This design was run with modified .lib files in place of the original ASAP7 PDK's. Gate delays, capacitances and power were changed (see the excerpt below), so these are not the results of the original ASAP7. The PDK's .lef, .gds and wire RC files are unchanged.

**config.mk**
```make
export PLATFORM = asap7
export DESIGN_NAME = fetch_unit
export DESIGN_NICKNAME = d
export VERILOG_FILES = /design/src/rtl/fetch_unit.sv
export SDC_FILE = /design/constraint.sdc
export NUM_CORES = 1
export LEC_CHECK = 0
export BUFFER_PORTS_ARGS = -buffer_cell BUFx4_ASAP7_75t_R
export CORE_MARGIN = 1
export CORE_UTILIZATION = 55
export CORNER = TC
export DETAILED_ROUTE_END_ITERATION = 8
export GPL_ROUTABILITY_DRIVEN = 0
export PLACE_DENSITY_LB_ADDON = 0.08
export SYNTH_ARGS = -nofsm -noshare
export SYNTH_HDL_FRONTEND = slang
export SYNTH_SLANG_ARGS = --single-unit
export TC_NLDM_LIB_FILES = /design/modified/asap7sc7p5t_AO_RVT_TT_nldm_211120.lib /design/modified/asap7sc7p5t_INVBUF_RVT_TT_nldm_220122.lib /design/modified/asap7sc7p5t_OA_RVT_TT_nldm_211120.lib /design/modified/asap7sc7p5t_SIMPLE_RVT_TT_nldm_211120.lib /design/modified/asap7sc7p5t_SEQ_RVT_TT_nldm_220123.lib
```
**constraint.sdc**
```tcl
# times in ps, capacitances in fF
create_clock -name clk -period 418 [get_ports clk]
set_clock_uncertainty 10 [all_clocks]
set_input_delay 62.7 -clock clk [delete_from_list [all_inputs] [get_ports clk]]
set_output_delay 62.7 -clock clk [all_outputs]
set_load 5 [all_outputs]
```
**src/rtl/fetch_unit.sv**
```systemverilog
// Instruction fetch stage: PC register, BOOT/RUN sequencer and the IF/ID pipeline register.
// Optional FETCH_ALIGN_CHECK_EN adds word alignment of redirects and a sticky misalign_err output.
module fetch_unit #(
  parameter logic [31:0] RESET_PC = 32'h00000000
) (
  input  logic        clk,
  input  logic        reset,
  input  logic        stall,
  input  logic        flush,
  input  logic        redirect_valid,
  input  logic [31:0] redirect_target,
  output logic [31:0] imem_addr,
  input  logic [31:0] imem_instr,
  output logic [31:0] if_pc,
  output logic [31:0] if_pc_plus4,
  output logic [31:0] if_instr,
  output logic        if_valid
`ifdef FETCH_ALIGN_CHECK_EN
  ,
  output logic        misalign_err
`endif
);

  typedef enum logic [0:0] {
    ST_BOOT = 1'b0,
    ST_RUN  = 1'b1
  } state_t;

  state_t      state_r;
  state_t      state_nx_s;
  logic [31:0] pc_r;
  logic [31:0] pc_nx_s;
  logic [31:0] pc_plus4_s;
  logic [31:0] target_s;
  logic [31:0] if_pc_r;
  logic [31:0] if_pc_nx_s;
  logic [31:0] if_pc_plus4_r;
  logic [31:0] if_pc_plus4_nx_s;
  logic [31:0] if_instr_r;
  logic [31:0] if_instr_nx_s;
  logic        if_valid_r;
  logic        if_valid_nx_s;
  logic        misalign_r;
  logic        misalign_nx_s;
  logic        target_misaligned_s;

  // The memory sees the live PC so the word returns in the same cycle it is addressed.
  assign imem_addr   = pc_r;
  assign pc_plus4_s  = pc_r + 32'd4;
  assign if_pc       = if_pc_r;
  assign if_pc_plus4 = if_pc_plus4_r;
  assign if_instr    = if_instr_r;
  assign if_valid    = if_valid_r;
  assign target_misaligned_s = (redirect_target[1:0] != 2'b00);

`ifdef FETCH_ALIGN_CHECK_EN
  assign target_s     = {redirect_target[31:2], 2'b00};
  assign misalign_err = misalign_r;
`else
  // Without the checker the low bits pass through; the memory drops them when indexing.
  assign target_s     = redirect_target;
`endif

  // Next-state logic for the sequencer, PC and IF/ID register.
  always_comb begin
    state_nx_s       = state_r;
    pc_nx_s          = pc_r;
    if_pc_nx_s       = if_pc_r;
    if_pc_plus4_nx_s = if_pc_plus4_r;
    if_instr_nx_s    = if_instr_r;
    if_valid_nx_s    = if_valid_r;
    misalign_nx_s    = misalign_r;

    case (state_r)
      ST_BOOT: begin
        state_nx_s = ST_RUN;
      end
      ST_RUN: begin
        if (redirect_valid) begin
          pc_nx_s = target_s;
        end else if (stall) begin
          pc_nx_s = pc_r;
        end else begin
          pc_nx_s = pc_plus4_s;
        end

        // A squash wins over stall so the wrong-path word never reaches decode.
        if (flush || redirect_valid) begin
          if_instr_nx_s = 32'h00000000;
          if_valid_nx_s = 1'b0;
        end else if (stall) begin
          if_valid_nx_s = if_valid_r;
        end else begin
          if_pc_nx_s       = pc_r;
          if_pc_plus4_nx_s = pc_plus4_s;
          if_instr_nx_s    = imem_instr;
          if_valid_nx_s    = 1'b1;
        end

        if (redirect_valid && target_misaligned_s) begin
          misalign_nx_s = 1'b1;
        end else begin
          misalign_nx_s = misalign_r;
        end
      end
      default: begin
        state_nx_s = ST_BOOT;
      end
    endcase
  end

  // State registers with asynchronous reset.
  always_ff @(posedge clk or posedge reset) begin
    if (reset) begin
      state_r       <= ST_BOOT;
      pc_r          <= RESET_PC;
      if_pc_r       <= 32'h00000000;
      if_pc_plus4_r <= 32'h00000000;
      if_instr_r    <= 32'h00000000;
      if_valid_r    <= 1'b0;
      misalign_r    <= 1'b0;
    end else begin
      state_r       <= state_nx_s;
      pc_r          <= pc_nx_s;
      if_pc_r       <= if_pc_nx_s;
      if_pc_plus4_r <= if_pc_plus4_nx_s;
      if_instr_r    <= if_instr_nx_s;
      if_valid_r    <= if_valid_nx_s;
      misalign_r    <= misalign_nx_s;
    end
  end

endmodule

```
**asap7_excerpts/config.mk**
```make
# From asap7/config.mk (excerpt)
# A value set with ?= is a default, which the design's own settings replace.
export DONT_USE_CELLS          = *x1p*_ASAP7* *xp*_ASAP7*
export DONT_USE_CELLS          += SDF* ICG*
export MIN_ROUTING_LAYER       ?= M2
export MIN_CLK_ROUTING_LAYER   ?= M4
export MAX_ROUTING_LAYER       ?= M7
```
**asap7_excerpts/tech.lef**
```lef
# From asap7/lef/asap7_tech_1x_201209.lef (excerpt)
LAYER M1
  TYPE ROUTING ;
  DIRECTION VERTICAL ;
  PITCH 0.036 ;
  WIDTH 0.018 ;
END M1
LAYER M2
  TYPE ROUTING ;
  DIRECTION HORIZONTAL ;
  WIDTH 0.018 ;
  PITCH 0.045 0.036 ;
END M2
LAYER M3
  TYPE ROUTING ;
  DIRECTION VERTICAL ;
  PITCH 0.036 ;
  WIDTH 0.018 ;
END M3
LAYER M4
  TYPE ROUTING ;
  DIRECTION HORIZONTAL ;
  PITCH 0.048 ;
  WIDTH 0.024 ;
END M4
LAYER M5
  TYPE ROUTING ;
  DIRECTION VERTICAL ;
  PITCH 0.048 ;
  WIDTH 0.024 ;
END M5
LAYER M6
  TYPE ROUTING ;
  DIRECTION HORIZONTAL ;
  PITCH 0.064 ;
  WIDTH 0.032 ;
END M6
LAYER M7
  TYPE ROUTING ;
  DIRECTION VERTICAL ;
  PITCH 0.064 ;
  WIDTH 0.032 ;
  TYPE ROUTING ;
  DIRECTION VERTICAL ;
END M7
# From asap7/lef/asap7sc7p5t_28_R_1x_220121a.lef (excerpt)
SITE asap7sc7p5t
  CLASS CORE ;
  SIZE 0.054 BY 0.270 ;
END asap7sc7p5t
```
**asap7_excerpts/setRC.tcl**
```tcl
# From asap7/setRC.tcl (excerpt)
# Resistance in kohm and capacitance in fF, per um of wire. Final timing uses extracted values instead.
set_layer_rc -layer M2 -resistance 4.62311E-02 -capacitance 1.84542E-01
set_layer_rc -layer M3 -resistance 3.63251E-02 -capacitance 1.53955E-01
set_layer_rc -layer M4 -resistance 2.03083E-02 -capacitance 1.89434E-01
set_layer_rc -layer M5 -resistance 1.93005E-02 -capacitance 1.71593E-01
set_layer_rc -layer M6 -resistance 1.18619E-02 -capacitance 1.76146E-01
set_layer_rc -layer M7 -resistance 1.25311E-02 -capacitance 1.47030E-01
set_wire_rc -signal -resistance 3.23151E-02 -capacitance 1.73323E-01
set_wire_rc -clock -resistance 5.13971E-02 -capacitance 1.44549E-01
```
**asap7_excerpts/modified/cells.lib**
```liberty
/* modified .lib: these are not the original PDK's values */
/* Excerpt of the modified library that the flow read. It holds, for a selection of cell families,
   the type with the most instances after synthesis (run 1). It also covers part of the worst setup
   path after layout (run 1). Delay tables are given for some arcs of that path, cut to the rows and
   columns near its slews and loads. Of an arc's conditions, only those that set its delay on the
   path are kept. Further tables are examples, with their first few index points only. All files
   have the units and conditions of the first. Other cells, attributes and tables are omitted. */
/* /design/modified/asap7sc7p5t_AO_RVT_TT_nldm_211120.lib (modified) */
library (asap7sc7p5t_AO_RVT_TT_nldm_211120) {
  delay_model : table_lookup;
  capacitive_load_unit (1,ff);
  leakage_power_unit : "1pW";
  time_unit : "1ps";
  voltage_unit : "1V";
  input_threshold_pct_fall : 50;
  input_threshold_pct_rise : 50;
  nom_voltage : 0.7;
  output_threshold_pct_fall : 50;
  output_threshold_pct_rise : 50;
  slew_lower_threshold_pct_fall : 10;
  slew_lower_threshold_pct_rise : 10;
  slew_upper_threshold_pct_fall : 90;
  slew_upper_threshold_pct_rise : 90;
  lu_table_template (delay_template_7x7_x1) {
    variable_1 : input_net_transition;
    variable_2 : total_output_net_capacitance;
  }
  power_lut_template (power_template_7x7_x1) {
    variable_1 : input_transition_time;
    variable_2 : total_output_net_capacitance;
  }
  cell (AO22x1_ASAP7_75t_R) {
    area : 0.13122;
    leakage_power () {
      value : 103.094;
    }
    pin (Y) {
      direction : output;
      function : "(A1 * A2) + (B1 * B2)";
      max_capacitance : 46.08;
      timing () {
        related_pin : "A1";
        timing_sense : positive_unate;
        timing_type : combinational;
        cell_rise (delay_template_7x7_x1) {
          index_1 ("5, 10, 20");
          index_2 ("0.72, 1.44");
          values ( \
            "14.2479, 16.681", \
            "15.0505, 17.4818", \
            "16.6155, 19.0412" \
          );
        }
      }
      internal_power () {
        related_pin : "B2";
        when : "(!A1 * !A2 * B1)";
        rise_power (power_template_7x7_x1) {
          index_1 ("5, 10");
          index_2 ("0.72, 1.44, 2.88");
          values ( \
            "0.115161, 0.119881, 0.124348", \
            "0.112021, 0.116259, 0.120826" \
          );
        }
      }
    }
    pin (A1) {
      direction : input;
      capacitance : 0.302362;
    }
    pin (A2) {
      direction : input;
      capacitance : 0.330947;
    }
    pin (B1) {
      direction : input;
      capacitance : 0.321515;
    }
    pin (B2) {
      direction : input;
      capacitance : 0.342988;
    }
  }
}
/* /design/modified/asap7sc7p5t_INVBUF_RVT_TT_nldm_220122.lib (modified) */
library (asap7sc7p5t_INVBUF_RVT_TT_nldm_211120) {
  lu_table_template (delay_template_7x7_x1) {
    variable_1 : input_net_transition;
    variable_2 : total_output_net_capacitance;
  }
  power_lut_template (power_template_7x7_x1) {
    variable_1 : input_transition_time;
    variable_2 : total_output_net_capacitance;
  }
  cell (BUFx2_ASAP7_75t_R) {
    area : 0.0729;
    leakage_power () {
      value : 128.24;
    }
    pin (Y) {
      direction : output;
      function : "A";
      max_capacitance : 92.16;
    }
    pin (A) {
      direction : input;
      capacitance : 0.512908;
    }
  }
  cell (BUFx6f_ASAP7_75t_R) {
    area : 0.1458;
    pin (Y) {
      direction : output;
      function : "A";
      max_capacitance : 184.32;
      timing () {
        related_pin : "A";
        timing_sense : positive_unate;
        timing_type : combinational;
        cell_rise (delay_template_7x7_x1) {
          index_1 ("40, 80, 160");
          index_2 ("5.76, 11.52, 23.04, 46.08");
          values ( \
            "23.384, 27.0713, 33.9334, 47.2429", \
            "29.3295, 33.0809, 39.9519, 53.2936", \
            "37.2395, 41.182, 48.0758, 61.3541" \
          );
        }
      }
    }
    pin (A) {
      direction : input;
      capacitance : 1.15476;
    }
  }
  cell (INVx1_ASAP7_75t_R) {
    area : 0.04374;
    leakage_power () {
      value : 37.8575;
    }
    pin (Y) {
      direction : output;
      function : "!A";
      max_capacitance : 46.08;
      timing () {
        related_pin : "A";
        timing_sense : negative_unate;
        timing_type : combinational;
        cell_rise (delay_template_7x7_x1) {
          index_1 ("5, 10");
          index_2 ("0.72, 1.44, 2.88");
          values ( \
            "5.38758, 7.67618, 12.1489", \
            "6.7855, 9.0604, 13.5041" \
          );
        }
      }
      internal_power () {
        related_pin : "A";
        rise_power (power_template_7x7_x1) {
          index_1 ("5, 10, 20");
          index_2 ("0.72, 1.44, 2.88");
          values ( \
            "0.164128, 0.168422, 0.171323", \
            "0.15692, 0.160971, 0.162212", \
            "0.154393, 0.156954, 0.162045" \
          );
        }
      }
    }
    pin (A) {
      direction : input;
      capacitance : 0.632327;
    }
  }
}
/* /design/modified/asap7sc7p5t_OA_RVT_TT_nldm_211120.lib (modified) */
library (asap7sc7p5t_OA_RVT_TT_nldm_211120) {
  lu_table_template (delay_template_7x7_x1) {
    variable_1 : input_net_transition;
    variable_2 : total_output_net_capacitance;
  }
  cell (OA21x2_ASAP7_75t_R) {
    area : 0.10206;
    leakage_power () {
      value : 243.616;
    }
    pin (Y) {
      direction : output;
      function : "(A1 * B) + (A2 * B)";
      max_capacitance : 92.16;
      timing () {
        related_pin : "B";
        timing_sense : positive_unate;
        timing_type : combinational;
        when : "(A1 * !A2)";
        cell_rise (delay_template_7x7_x1) {
          index_1 ("5, 10");
          index_2 ("1.44, 2.88");
          values ( \
            "20.9211, 24.4517", \
            "22.0259, 25.5548" \
          );
        }
      }
    }
    pin (A1) {
      direction : input;
      capacitance : 0.382732;
    }
    pin (A2) {
      direction : input;
      capacitance : 0.403575;
    }
    pin (B) {
      direction : input;
      capacitance : 0.395131;
    }
  }
}
/* /design/modified/asap7sc7p5t_SIMPLE_RVT_TT_nldm_211120.lib (modified) */
library (asap7sc7p5t_SIMPLE_RVT_TT_nldm_211120) {
  lu_table_template (delay_template_7x7_x1) {
    variable_1 : input_net_transition;
    variable_2 : total_output_net_capacitance;
  }
  cell (AND2x2_ASAP7_75t_R) {
    area : 0.08748;
    leakage_power () {
      value : 230.67;
    }
    pin (Y) {
      direction : output;
      function : "(A * B)";
      max_capacitance : 92.16;
      timing () {
        related_pin : "A";
        timing_sense : positive_unate;
        timing_type : combinational;
        cell_rise (delay_template_7x7_x1) {
          index_1 ("5, 10");
          index_2 ("1.44, 2.88");
          values ( \
            "10.2032, 12.0847", \
            "10.8392, 12.715" \
          );
        }
      }
    }
    pin (A) {
      direction : input;
      capacitance : 0.45916;
    }
    pin (B) {
      direction : input;
      capacitance : 0.500006;
    }
  }
  cell (NAND2x1_ASAP7_75t_R) {
    area : 0.08748;
    leakage_power () {
      value : 122.256;
    }
    pin (Y) {
      direction : output;
      function : "(!A) + (!B)";
      max_capacitance : 46.08;
      timing () {
        related_pin : "A";
        timing_sense : negative_unate;
        timing_type : combinational;
        cell_rise (delay_template_7x7_x1) {
          index_1 ("5, 10");
          index_2 ("0.72, 1.44");
          values ( \
            "5.70741, 7.33772", \
            "6.65088, 8.3347" \
          );
        }
      }
    }
    pin (A) {
      direction : input;
      capacitance : 0.910968;
    }
    pin (B) {
      direction : input;
      capacitance : 0.911105;
    }
  }
  cell (NOR2x1_ASAP7_75t_R) {
    area : 0.08748;
    leakage_power () {
      value : 83.7041;
    }
    pin (Y) {
      direction : output;
      function : "(!A * !B)";
      max_capacitance : 46.08;
      timing () {
        related_pin : "A";
        timing_sense : negative_unate;
        timing_type : combinational;
        cell_rise (delay_template_7x7_x1) {
          index_1 ("5, 10");
          index_2 ("0.72, 1.44, 2.88");
          values ( \
            "5.31779, 6.92535, 10.0923", \
            "6.17932, 7.79957, 10.9829" \
          );
        }
      }
    }
    pin (A) {
      direction : input;
      capacitance : 0.991346;
    }
    pin (B) {
      direction : input;
      capacitance : 1.00701;
    }
  }
  cell (OR2x2_ASAP7_75t_R) {
    area : 0.08748;
    leakage_power () {
      value : 198.246;
    }
    pin (Y) {
      direction : output;
      function : "(A) + (B)";
      max_capacitance : 92.16;
      timing () {
        related_pin : "B";
        timing_sense : positive_unate;
        timing_type : combinational;
        cell_rise (delay_template_7x7_x1) {
          index_1 ("40, 80");
          index_2 ("1.44, 2.88");
          values ( \
            "16.8191, 18.8472", \
            "21.3208, 23.4265" \
          );
        }
      }
    }
    pin (A) {
      direction : input;
      capacitance : 0.521919;
    }
    pin (B) {
      direction : input;
      capacitance : 0.536387;
    }
  }
  cell (OR4x1_ASAP7_75t_R) {
    area : 0.10206;
    pin (Y) {
      direction : output;
      function : "(A) + (B) + (C) + (D)";
      max_capacitance : 46.08;
      timing () {
        related_pin : "A";
        timing_sense : positive_unate;
        timing_type : combinational;
        cell_rise (delay_template_7x7_x1) {
          index_1 ("40, 80, 160");
          index_2 ("23.04, 46.08");
          values ( \
            "65.3549, 118.851", \
            "68.437, 121.954", \
            "71.8207, 125.54" \
          );
        }
      }
    }
    pin (A) {
      direction : input;
      capacitance : 0.61406;
    }
    pin (B) {
      direction : input;
      capacitance : 0.568411;
    }
    pin (C) {
      direction : input;
      capacitance : 0.56421;
    }
    pin (D) {
      direction : input;
      capacitance : 0.584249;
    }
  }
  cell (TIEHIx1_ASAP7_75t_R) {
    area : 0.04374;
    leakage_power () {
      value : 1.16619;
    }
    pin (H) {
      direction : output;
      function : "1";
    }
  }
  cell (XNOR2x2_ASAP7_75t_R) {
    area : 0.16038;
    leakage_power () {
      value : 361.902;
    }
    pin (Y) {
      direction : output;
      function : "(A * B) + (!A * !B)";
      max_capacitance : 92.16;
      timing () {
        related_pin : "A";
        timing_sense : positive_unate;
        timing_type : combinational;
        when : "B";
        cell_rise (delay_template_7x7_x1) {
          index_1 ("5, 10, 20");
          index_2 ("1.44, 2.88, 5.76");
          values ( \
            "17.8753, 20.892, 26.0726", \
            "18.8178, 21.8341, 27.0158", \
            "20.6529, 23.6592, 28.8216" \
          );
        }
      }
    }
    pin (A) {
      direction : input;
      capacitance : 0.758671;
    }
    pin (B) {
      direction : input;
      capacitance : 0.733471;
    }
  }
}
/* /design/modified/asap7sc7p5t_SEQ_RVT_TT_nldm_220123.lib (modified) */
library (asap7sc7p5t_SEQ_RVT_TT_nldm_220123) {
  lu_table_template (delay_template_7x7) {
    variable_1 : input_net_transition;
    variable_2 : total_output_net_capacitance;
  }
  power_lut_template (passive_power_template_7x1) {
    variable_1 : input_transition_time;
  }
  cell (DFFASRHQNx1_ASAP7_75t_R) {
    area : 0.37908;
    leakage_power () {
      value : 248.157;
    }
    pin (QN) {
      direction : output;
      function : "IQN";
      max_capacitance : 46.08;
      timing () {
        related_pin : "CLK";
        timing_sense : non_unate;
        timing_type : rising_edge;
        cell_rise (delay_template_7x7) {
          index_1 ("10, 20, 40");
          index_2 ("5.76, 11.52, 23.04");
          values ( \
            "49.3114, 64.1214, 92.1832", \
            "51.3602, 66.1826, 94.1492", \
            "54.7628, 69.5705, 97.6329" \
          );
        }
      }
    }
    pin (CLK) {
      direction : input;
      capacitance : 0.347174;
      internal_power () {
        when : "(!D * !RESETN * !SETN * !QN)";
        rise_power (passive_power_template_7x1) {
          index_1 ("5, 10");
          values ( \
            "0.416542, 0.412008" \
          );
        }
      }
    }
    pin (D) {
      direction : input;
      capacitance : 0.421259;
    }
    pin (RESETN) {
      direction : input;
      capacitance : 0.554842;
    }
    pin (SETN) {
      direction : input;
      capacitance : 0.809588;
    }
    ff (IQN,IQNN) {
      clear : "!SETN";
      clocked_on : "CLK";
      next_state : "!D";
      preset : "!RESETN";
    }
  }
}
```
The following results are with the modified .lib, not the original.
---- Word level (Yosys, flattened, before mapping) ----
Index checks and enable logic that the tools add are counted.
operators by class
  add/subtract/negate cells ............... 1
  multiply operators ...................... 0
  divide/modulo/power cells ............... 0
  magnitude comparators ................... 0
  equal/unequal tests ..................... 2
  shift operators ......................... 0
  muxes and demuxes ....................... 6
  bitwise logic cells ..................... 2
  reductions and logical operators ........ 4
operator list
  kind                     count
  $mux W32                 4
  $add A32 B3 Y32 const B  1
  $ne A2 B1 Y1 const B     2
  $reduce_and A2 Y1        2
  $reduce_and A3 Y1        1
  $mux W1                  2
  $not A1 Y1               2
  $logic_or A1 B1 Y1       1
word-level totals
  register bits after elaboration ......... 130
  bits in latches ......................... 0
  bits in writable memories ............... 0
  memory bits (read-only) ................. 0
  bits of input ports ..................... 69
  output and inout bits ................... 129
  word-level logic and storage cells ...... 21
  memories ................................ 0

---- Longest topological paths before layout ----
Gate-level depths: netlist (run 1).
  depth after elaboration ................. 3
  gate-level depth with buffers ........... 9
  mapped depth without buffers ............ 5

---- Least setup slack after synthesis (run 1) ----
Ideal clock, no wire load.
  path kind ............................... register -> register
  start ................................... reg pc_r[2] (netlist: imem_addr[2])
  end ..................................... reg pc_r[22] (netlist: imem_addr[22])
  setup time .............................. 4.4 ps
  arrival time ............................ 226.5 ps
  required time ........................... 403.6 ps
  setup slack ............................. 177.1 ps
  cell stages (with the launch flop) ...... 10
  buffers on the path ..................... 4
  clock period less this slack ............ 240.9 ps
  path through ............................ DFFASRHQNx1 > BUFx6f > OR3x1 > BUFx6f > OR3x2 > OR4x1 > BUFx6f > OR5x1 > OA211x2 > BUFx6f
between the ends
  longest elaborated chain between the ends .. 3
ends and longest elaborated chain
  what                    line  RTL
  from (decl)             31    logic [31:0] pc_r;
  from (signal assigned)  124   pc_r <= pc_nx_s;
  $add A32 B3 Y32         49    assign pc_plus4_s = pc_r + 32'd4;
  $mux W32                81    end else if (stall) begin
  $mux W32                79    if (redirect_valid) begin
No other way between the ends. The select of a mux whose other input is x is not followed.
A chain may end at the register's enable or synchronous reset.

---- Final worst setup path (run 1) ----
  start ................................... reg state_r
  end ..................................... reg if_pc_r[6] (netlist: if_pc[6])
between the ends
  longest elaborated chain between the ends .. 1
ends and longest elaborated chain
  what                         line  RTL
  from (decl)                  29    state_t state_r;
  from (signal assigned)       123   state_r <= state_nx_s;
  $reduce_and A3 Y1 (no line)  n/a
  to (signal assigned)         125   if_pc_r <= if_pc_nx_s;
  to (decl)                    35    logic [31:0] if_pc_r;
No other way between the ends.

---- Use of the excerpt's cells after synthesis (run 1) ----
instances and area
  library cell      count  total area (um2)
  INVx1             136    5.949
  DFFASRHQNx1       128    48.522
  BUFx2             80     5.832
  AO22x1            51     6.692
  OA21x2            48     4.899
  OR2x2             33     2.887
  AND2x2            26     2.274
  NOR2x1            18     1.575
  OR4x1             16     1.633
  NAND2x1           13     1.137
  XNOR2x2           8      1.283
  BUFx6f            5      0.729
  TIEHIx1           1      0.044
  other types (17)  153    15.644
  total             716    99.100

---- Cell delays on the worst setup path of the routed design (run 1) ----
Loads are pin plus wire capacitance. Wire resistance can move a delay away from a plain table lookup.
start of the path
  path kind ............................... register -> register
  launch clock arrival .................... 68.3 ps
arc by arc
  library cell  arc        edges         input wire delay (ps)  input slew (ps)  fanout  load capacitance (fF)  arc delay (ps)  output arrival (ps)
  DFFASRHQNx1   CLK to QN  rise to rise  0.0                    11.1             12      8.91                   57.1            125.4
  OR4x1         A to Y     rise to rise  0.5                    57.0             36      27.80                  73.1            199.0
  BUFx6f        A to Y     rise to rise  10.1                   159.5            32      23.02                  45.0            254.1
  OR2x2         B to Y     rise to rise  6.5                    42.8             1       0.46                   15.7            276.4
  OA21x2        B to Y     rise to rise  0.0                    4.7              1       0.58                   18.8            295.2
end of the path
  arrival time ............................ 295.2 ps
  required time ........................... 462.8 ps
  setup slack ............................. 167.5 ps

The following results are with the modified .lib, not the original.
==> results of run 1 <==
where the power goes:
part | total (mW) | internal [mW] | switching (mW)
clock | 0.334 | 0.212 | 0.122
combinational | 0.446 | 0.227 | 0.218
sequential | 0.608 | 0.569 | 0.0397
total | 1.39 | 1.01 | 0.380
how the worst max path moves through the flow:
| stage | to |
|---|---|
| final | if_pc[6]$_DFFE_PP0P_ |
| after global routing | if_pc[8]$_DFFE_PP0P_ |
| after CTS | imem_addr[21] |
| after detailed placement | if_pc_plus4[7]$_DFFE_PP0P_ |
| after global placement | if_pc_plus4[7]$_DFFE_PP0P_ |
| after floorplan | if_instr[0]$_DFFE_PP0P_ |
state kept, by name, indices dropped and copies added (netlist names):
name,cells
if_valid,1
if_instr,32
state_r,1
imem_addr,32
if_pc_plus4,30
if_pc,32
kinds of logic (layout without fill, tap and decap cells):
logic type             count (synthesis)  count (layout)  share of synthesized area, %
flip-flops                           128             128                          49.0
other                                  1             129                        0.0441
AO/OA/AOI/OAI                        188             188                          21.3
buffers and inverters                221             368                          12.6
XOR/XNOR                               8               8                          1.29
AND/OR/NAND/NOR                      170             170                          15.8
per-stage QoR:
step	instances	utilization, %	setup slack [ps]
5_1_grt	1089	71.2	159
3_3_place_gp	1058	68.7	129
3_5_place_dp	1058	68.7	128
4_1_cts	1089	71.2	169
2_1_floorplan	844	-	141
6_report	1089	71.2	168
area by class of cell:
cell class	count	area, µm²
clock buffer	21	4.04
clock inverter	10	0.539
fill	971	51.0
inverter	136	5.96
multi-input combinational	366	38.0
sequential	128	48.5
tap	98	2.86
tie	129	5.64
timing repair buffer	201	20.6
worst register-to-register path: cells and delay by family, from the launching register on:
family / cells / stage delay, ps
AOI/OAI and AO/OA: 1 / 19
buffers and inverters: 1 / 55
DFF: 1 / 57
and+or+nand+nor: 2 / 96
per-layer routing:
layer	global-route usage, %	wire (µm)	up-vias
M7	0	0	-
M6	0	0	0
M5	3.71	87	0
M4	4.08	295	104
M3	20.9	1020	621
M2	27.8	831	4115
M1	-	-	2719
cell usage in the layout, fill, tap and decap left out:
master       count
TIEHIx1        129
OA211x2          7
OR2x2           33
OR4x2            1
BUFx4          198
NAND3x1          2
OAI21x1         14
OR3x1           29
AOI221x1         2
AOI22x1          3
AO21x1          45
OR4x1           16
AO32x1           5
OR5x1            7
OAI22x1          5
OR3x2            1
NAND2x1         13
OA21x2          48
BUFx6f           3
INVx3            1
AO22x1          51
BUFx4f           3
XNOR2x2          8
INVx1          139
BUFx3            1
AOI21x1          7
NOR2x1          18
BUFx10          16
AND4x1           5
NOR3x1           1
AO221x1          1
AND2x2          26
DFFASRHQNx1    128
INVx2            6
BUFx16f          1
AND3x1          18
==> results.tsv, run 1 <==
metric	value	unit
vias per cell	6.94	
Root Driver	BUFx4	
hold_buf cts	0	
Starting Density	55.9	%
Remaining Overflow, GRT	0	
CP Buf/Inv Count	1	
Reg clk slew, reported paths	12	ps
Tmin final	250	ps
Crit path arrival time	295	ps
Synth warnings	1	
Longest Clk Path Bufs	2	
WP depth	4	
syn avg cell area	0.138	µm²
Hold Path Stages	2	
worst skew pair latency	69	ps
reg2reg path depth	4	
Worst Path Required	463	ps
Worst Hold End	imem_addr[0]$_DFFE_PP0P_	
WL/cell	2.05	µm
most frequent cell after synthesis	INVx1	
via count	7559	
Post-CTS Setup Repair Bufs	0	
power per cell area	11000	mW/mm²
top cell type's share of synthesized area	49.0	%
DRC violations left	0	
largest cells by area after synthesis	DFFASRHQNx1 49%, AO22x1 6.8%, INVx1 6.0%	
setup_tns	0	ps
placed cell area	122	µm²
Slew Limit Fails	0	
Slew headroom	50.1	%
core box area	177	µm²
Worst R2R Setup Slack	168	ps
fmax	3.99	GHz
LEAKAGE	93.8	nW
worst r2r dst	if_pc[6]$_DFFE_PP0P_	
Rows	49	
GRT Overall Usage	11.4	%
die area	238	µm²
antenna-violating nets left	0	
layout net count	1048	
Initial DRT Pass Iterations	4	
Post-synth top cells	136 x INVx1, 128 x DFFASRHQNx1, 80 x BUFx2, 51 x AO22x1, 48 x OA21x2	
die height	15.4	µm
hold slack	7.53	ps
largest net degree at the start of global routing	89	
crit share post-route	59.9	%
final hold violation count	0	
post-synth cell types	30	
Max rail drop VDD	3.46	mV
asr flop ratio synth	100	%
post-synth top area cell	DFFASRHQNx1	
global-route wire length before repair	3.53	mm
reg-to-reg critical path startpoint	state_r$_DFF_PP0_	
Largest stage delay, worst path	73	ps
Worst Setup Start Kind	flip-flop	
TritonCTS clock tree	done	
Final HPWL DP	1.63	mm
HP Class	in -> reg	
Main synth FF type	DFFASRHQNx1	
fraction of layout cells with a size suffix above 1	35.6	%
initial DRC count	166	
IO Pins	198	
family with the most delay on the worst path	simple AND/OR/NAND/NOR gates	
slew at the pin with the worst max-slew slack	160	ps
Post-Syn Area	99.1	µm²
die width	15.4	µm
area grow syn2layout	27.4	%
CP endpoint kind	flip-flop	
Port Buffers	197	
status	complete, no violations	
final wirelength	2.24	mm
CTS Buf Count	17	
final antenna diode count	0	
beginning of the critical path	state_r$_DFF_PP0_	
slowest CP cell	OR4x1	
Setup Crit Path Kind	reg -> reg	
Syn Inst Count	716	
# clock sinks	128	
total power	1.39	mW
CP Cell Sequence	OR4x1, BUFx6f, OR2x2, OA21x2	
critical hold path startpoint	redirect_target[0]	
Worst Path Max Fanout	36	
Design Area, Final	126	µm²
# setup viols final	0	
number of global-route vias before repair	6953	
RSZ-0062 raised after global routing	false	
CTS-repair resized insts	0	
register area share after synthesis	49.0	%
post-synthesis register bit count	128	
htree depth	4	
Max Cap Viol	0	
No activity file was read; power rests on OpenSTA's default activity.
==> inputs of run 2 (changes only) <==
- ABC_AREA: default -> 1
- CORE_UTILIZATION: 55 -> 50
- clock period: 418 -> 220 ps (I/O delays scaled with it)
The following results are with the modified .lib, not the original.
==> run 2 against run 1 <==
Sequential share of layout area down 5.1 points. Highest routed layer unchanged. Setup slack worse by 160 ps. Die area up 13%. Routed wire length up 12%.
==> results.tsv, run 2 <==
metric	value	unit	change
status	complete, no violations		
antenna-violating nets left	0		unchanged
TritonCTS clock tree	done		
Root Driver	BUFx4		
CTS Buf Count	17		unchanged
Reg clk slew, reported paths	11	ps	about the same
Initial DRT Pass Iterations	4		unchanged
CP Cell Sequence	INVx1, BUFx4		
post-synthesis compound-gate area fraction	14.7	%	-6.6 points
core box area	206	µm²	+16%
RSZ-0062 raised after global routing	false		
Max Cap Viol	0		unchanged
Remaining Overflow, GRT	0		unchanged
Post-Layout Cell Count	1316		+21%
fraction of layout cells with a size suffix above 1	36.0	%	+0.41 points
CP endpoint kind	output port		
Main synth FF type	DFFASRHQNx1		
sw frac	30.3	%	+3.0 points
fmax	4.73	GHz	
vias per cell	6.27		-9.7%
family with the most delay on the worst path	buffers and inverters		
# clock sinks	128		unchanged
global-route wire length before repair	3.94	mm	+11%
Syn Inst Count	752		+5.0%
most frequent cell after synthesis	INVx1		
Slew headroom	59.5	%	+9.4 points
Worst Setup Start Kind	flip-flop		
initial DRC count	135		-19%
die height	16.4	µm	+6.5%
top cell type's share of synthesized area	46.6	%	-2.4 points
placed cell area	131	µm²	+7.7%
area grow syn2layout	39.8	%	
Largest stage delay, worst path	46	ps	-27 ps
commonest non-fill, non-tap cell in the layout	BUFx4		
largest family of logic cells by synthesized area	simple AND/OR/NAND/NOR gates		
Max rail drop VDD	6.34	mV	+83%
Longest Clk Path Bufs	2		unchanged
final antenna diode count	0		unchanged
fillcell total	1090		+12%
WL/cell	1.90	µm	-7.6%
Synth warnings	1		unchanged
post-synth top area cell	DFFASRHQNx1		
commonest cells after routing, fill and taps aside	198 x BUFx4, 129 x TIEHIx1, 128 x DFFASRHQNx1		
CP Buf/Inv Count	2		+1
Starting Density	50.7	%	-5.3 points
Slew Limit Fails	0		unchanged
Tmin final	212	ps	
slew at the pin with the worst max-slew slack	130	ps	-30.1 ps
Logic pwr share	35.0	%	+2.9 points
die width	16.4	µm	+6.5%
htree depth	4		unchanged
Post-Syn Area	104	µm²	+5.1%
layout net count	1266		+21%
Rows	53		+8.2%
# setup viols final	0		unchanged
worst skew pair latency	69	ps	about the same
adder-cell share of the synthesized area	0	%	unchanged
Final HPWL DP	1.75	mm	+7.8%
Setup Crit Path Kind	reg -> out		
Worst Path Max Fanout	4		-89%
GRT Overall Usage	11.5	%	+0.13 points
internal power	2.03	mW	+100%
HP Class	in -> reg		
largest cells by area after synthesis	DFFASRHQNx1 47%, NAND2x1 8.3%, NOR2x1 6.7%		
M4 WL	294	µm	-0.34%
Sequential Power Share	40.9	%	-2.9 points
dpl cells	1155		+9.2%
Post-synth top cells	132 x INVx1, 128 x DFFASRHQNx1, 99 x NAND2x1, 80 x NOR2x1, 63 x AO21x1		
syn avg cell area	0.138	µm²	about the same
LEAKAGE	105	nW	+12%
Worst Path Required	177	ps	-286 ps
crit share post-route	96.2	%	
simple-gate share of the synthesized area	28.4	%	+13 points
xor and xnor area share after synthesis	1.23	%	-0.063 points
number of global-route vias before repair	7681		+10%
post-synth cell types	26		-13%
Design Area, Final	146	µm²	+15%
switching power	0.884	mW	+130%
register area share after synthesis	46.6	%	-2.4 points
via count	8253		+9.2%
length of routed M3 wiring	1.17	mm	+15%
slowest CP cell	DFFASRHQNx1		
setup_tns	0	ps	unchanged
die area	270	µm²	+13%
largest net degree at the start of global routing	59		-34%
M2 WL	938	µm	+13%
asr flop ratio synth	100	%	unchanged
IO Pins	198		unchanged
Port Buffers	197		unchanged
final hold violation count	0		unchanged
post-synthesis register bit count	128		unchanged
DRC violations left	0		unchanged
Crit path arrival time	169	ps	-127 ps
Clk pwr share	24.1	%	about the same
power per cell area	20000	mW/mm²	+82%
final wirelength	2.50	mm	+12%
==> run 2: kinds of logic (layout without fill, tap and decap cells) <==
logic type,after synthesis,after routing
AOI/OAI and AO/OA,143,143
and+or+nand+nor,296,296
xor gates and xnor gates,8,8
DFF,128,128
buffers and inverters,176,506
other,1,129
==> run 2: final cells by class <==
type                    instances  area, µm²  area share, %
clock buffers                  21       4.24           2.91
clock inverters                11      0.846          0.581
inverters                     136       6.09           4.19
multi-input cells             447       46.2           31.7
flip-flops and latches        128       48.5           33.3
well taps                     106       3.09           2.12
tie cells                     129       5.64           3.88
repair buffers                338       31.0           21.3
==> run 2: path summary, 6_finish.rpt <==
path                                              from                          end  slack, ps  cells after the start
min in group asynchronous                        reset     if_instr[10]$_DFFE_PP0P_         11                      4
max                          imem_addr[20]$_DFFE_PP0P_                imem_addr[20]          8                      2
min reg2reg                if_pc_plus4[25]$_DFFE_PP0P_  if_pc_plus4[25]$_DFFE_PP0P_         23                      1
min                                     redirect_valid         if_pc[6]$_DFFE_PP0P_          5                      4
max reg2reg                          state_r$_DFF_PP0_     imem_addr[6]$_DFFE_PP0P_         33                      7
max in group asynchronous                        reset            state_r$_DFF_PP0_        111                      5
==> run 2: worst reg2reg max path, delay by kind of cell, from the launching register on <==
family,cells,stage delay [ps]
compound gates,3,37
buf+inv,3,69
simple gates,1,16
flops,1,42
==> run 2: what timing repair did <==
| action | CTS | global route |
|---|---|---|
| hold buffers | 127 | 0 |
| setup buffers | 1 | 1 |
| setup endpoints to repair | 1 | 6 |
| gates resized for setup | 0 | 5 |
| endpoints found under the hold margin | 96 | 0 |
==> run 2: stage by stage <==
step                worst slack, ps  power [mW]  hold WS, ps  utilization [%]
finish                         8.45        2.92         5.21             70.8
CTS                            2.10        2.92         2.37             70.8
global placement               21.9        2.18         23.7             63.7
global route                 0.0440        3.00         1.23             70.8
detailed placement             22.3        2.18         23.9             63.7
floorplan                      59.9        1.87         22.3                -
==> run 2: routing by layer <==
metal | part of all wire (%) | up-vias | global-route usage, %
M1 | - | 3124 | -
M2 | 38 | 4473 | 28.2
M3 | 47 | 545 | 22.1
M4 | 12 | 111 | 3.28
M5 | 3.6 | 0 | 3.23
M6 | 0 | 0 | 0
M7 | 0 | - | 0
==> run 2: power by group through the flow <==
stage | Clock, mW | Sequential (mW) | Combinational, mW
floorplan | 0 | 1.19 | 0.673
global placement | 0 | 1.21 | 0.970
detailed placement | 0 | 1.21 | 0.973
CTS | 0.712 | 1.19 | 1.02
global route | 0.736 | 1.20 | 1.06
finish | 0.704 | 1.19 | 1.02
==> inputs of run 3 (changes only) <==
- CORE_MARGIN: 1 -> 1.5
- CORE_UTILIZATION: 50 -> 55
- clock period: 220 -> 200 ps (I/O delays scaled with it)
The following results are with the modified .lib, not the original.
==> run 3 against run 2 <==
The run now ends with setup timing unresolved. Setup slack lost 8.8 ps. Die area rose by 4.0%. Sequential cell count unchanged. Combinational power grew 19%. Count of clock-buffer cells in the layout is 2 higher. Non-clock buffer count rose by 28. Routed wire length rose by 6.1%. Highest routed layer unchanged. Sequential power grew 8%. Worst hold slack got worse by 4.3 ps.
==> results.tsv, run 3 (synthesis results as in run 2) <==
metric	value	unit	change
final wirelength	2.65	mm	+6.1%
initial DRC count	215		+59%
Slew headroom	55.6	%	-3.9 points
Setup Crit Path Kind	reg -> out		
LEAKAGE	110	nW	+4.4%
number of global-route vias before repair	7766		+1.1%
worst skew pair latency	73	ps	+4 ps
Worst Path Max Fanout	5		+1
critical hold path startpoint	stall		
# clock sinks	128		unchanged
fillcell total	909		-17%
Largest stage delay, worst path	49	ps	+3 ps
Worst R2R Setup Slack	17	ps	-16 ps
Initial DRT Pass Iterations	4		unchanged
CTS Buf Count	17		unchanged
Design Area, Final	149	µm²	+2.2%
crit share post-route	100	%	
Clk pwr share	25.2	%	+1.1 points
htree depth	4		unchanged
Max rail drop VDD	8.01	mV	+26%
family with the most delay on the worst path	flip-flops		
slack of the critical path	-0.392	ps	-8.84 ps
CP Cell Sequence	INVx2, BUFx6f		
placed cell area	131	µm²	+0.25%
die width	16.8	µm	+2.0%
global-route wire length before repair	4.12	mm	+4.7%
vias per cell	6.35		+1.3%
die area	281	µm²	+4.0%
area grow syn2layout	42.9	%	
Slew Limit Fails	0		unchanged
final hold violation count	0		unchanged
Reg clk slew, reported paths	13	ps	about the same
total power	3.33	mW	+14%
commonest cells after routing, fill and taps aside	197 x BUFx4, 129 x TIEHIx1, 128 x DFFASRHQNx1		
status	finished with violations		
CP endpoint kind	output port		
Port Buffers	197		unchanged
slowest CP cell	DFFASRHQNx1		
die height	16.8	µm	+2.0%
Rows	50		-5.7%
reg2reg path depth	9		+2
RSZ-0062 raised after global routing	true		
Worst Setup Start Kind	flip-flop		
Tmin final	200	ps	
Sequential Power Share	38.5	%	-2.4 points
WL/cell	1.98	µm	+4.3%
worst r2r dst	imem_addr[21]$_DFFE_PP0P_		
Root Driver	BUFx4		
failing checks	setup timing		
final antenna diode count	0		unchanged
Remaining Overflow, GRT	0		unchanged
CP Buf/Inv Count	2		unchanged
via count	8501		+3.0%
Max Cap Viol	0		unchanged
Worst Hold End	if_pc[30]$_DFFE_PP0P_		
internal power	2.34	mW	+15%
power per cell area	22400	mW/mm²	+12%
fraction of layout cells with a size suffix above 1	38.3	%	+2.3 points
Worst Path Required	160	ps	-17 ps
# setup viols final	1		+1
reg-to-reg critical path startpoint	imem_addr[2]$_DFFE_PP0P_		
commonest non-fill, non-tap cell in the layout	BUFx4		
Hold Path Stages	5		+1
HP Class	in -> reg		
antenna-violating nets left	0		unchanged
Starting Density	56.2	%	+5.6 points
IO Pins	198		unchanged
DRC violations left	0		unchanged
slew at the pin with the worst max-slew slack	142	ps	+12.6 ps
largest net degree at the start of global routing	129		+120%
TritonCTS clock tree	done		
layout net count	1294		+2.2%
Logic pwr share	36.3	%	+1.3 points
switching power	0.991	mW	+12%
core box area	185	µm²	-9.9%
sw frac	29.8	%	-0.57 points
GRT Overall Usage	11.4	%	-0.11 points
Longest Clk Path Bufs	2		unchanged
fmax	4.99	GHz	
Final HPWL DP	1.85	mm	+5.6%
Crit path arrival time	160	ps	-8 ps
[run 3: power groups by stage]
stage / logic [mW] / registers, mW / clock network, mW
finish: 1.21 / 1.28 / 0.839
global route: 1.26 / 1.29 / 0.869
CTS: 1.19 / 1.29 / 0.843
detailed placement: 1.08 / 1.33 / 0
global placement: 1.07 / 1.33 / 0
floorplan: 0.740 / 1.31 / 0
[run 3: worst max-delay path by stage]
stage / from / to / slack (ps) / depth (start not counted)
floorplan: state_r$_DFF_PP0_ / imem_addr[31]$_DFFE_PP0P_ / 40 / 7
global placement: redirect_valid / if_pc[22]$_DFFE_PP0P_ / 25 / 6
detailed placement: redirect_valid / if_pc[22]$_DFFE_PP0P_ / 23 / 6
CTS: imem_addr[18]$_DFFE_PP0P_ / imem_addr[18] / 0.04 / 2
global route: imem_addr[18]$_DFFE_PP0P_ / imem_addr[18] / -5 / 2
finish: imem_addr[18]$_DFFE_PP0P_ / imem_addr[18] / -0.4 / 2
[run 3: layer usage]
metal	track usage (%)	routed length, µm	part of all wire (%)
M2	26.9	962	36
M4	4.09	324	12
M3	22.5	1270	48
M6	0	0	0
M5	2.43	87	3.3
M7	0	0	0
[run 3: layout make-up]
cell class / instances / area (µm²) / share of cell area, %
inverters: 136 / 6.23 / 4.18
clock buffers: 23 / 4.88 / 3.28
repair buffers: 366 / 33.8 / 22.7
flip-flops and latches: 128 / 48.5 / 32.6
well taps: 100 / 2.92 / 1.96
multi-input cells: 447 / 46.2 / 31.0
tie cells: 129 / 5.64 / 3.79
clock inverters: 9 / 0.685 / 0.460
[run 3: worst register-to-register path, stage delays in order (launching register included)]
cell and delay, ps:
DFFASRHQNx1 37, BUFx3 21, NOR2x1 21, NAND2x1 14, NOR2x1 20, AND2x2 17, NAND3x1 7, NAND3x1 7
NAND2x1 7, NAND2x2 5
[run 3: timing repair]
action,in CTS,in global routing
endpoints found under the hold margin,92,4
pin swaps,0,0
setup buffers,22,8
setup endpoints to repair,26,9
gates resized for setup,13,3
hold buffers,120,4
[run 3: through the flow]
step           cells  setup slack, ps  setup TNS (ps)  util [%]  hold WS [ps]
2_1_floorplan    880             39.9               0         -          22.3
3_3_place_gp    1152             25.2               0      70.9          23.6
3_5_place_dp    1152             23.2               0      70.9          24.3
4_1_cts         1326           0.0413               0      79.8          1.21
5_1_grt         1338            -5.34           -9.08      80.4         -1.56
6_report        1338           -0.392          -0.392      80.4         0.917
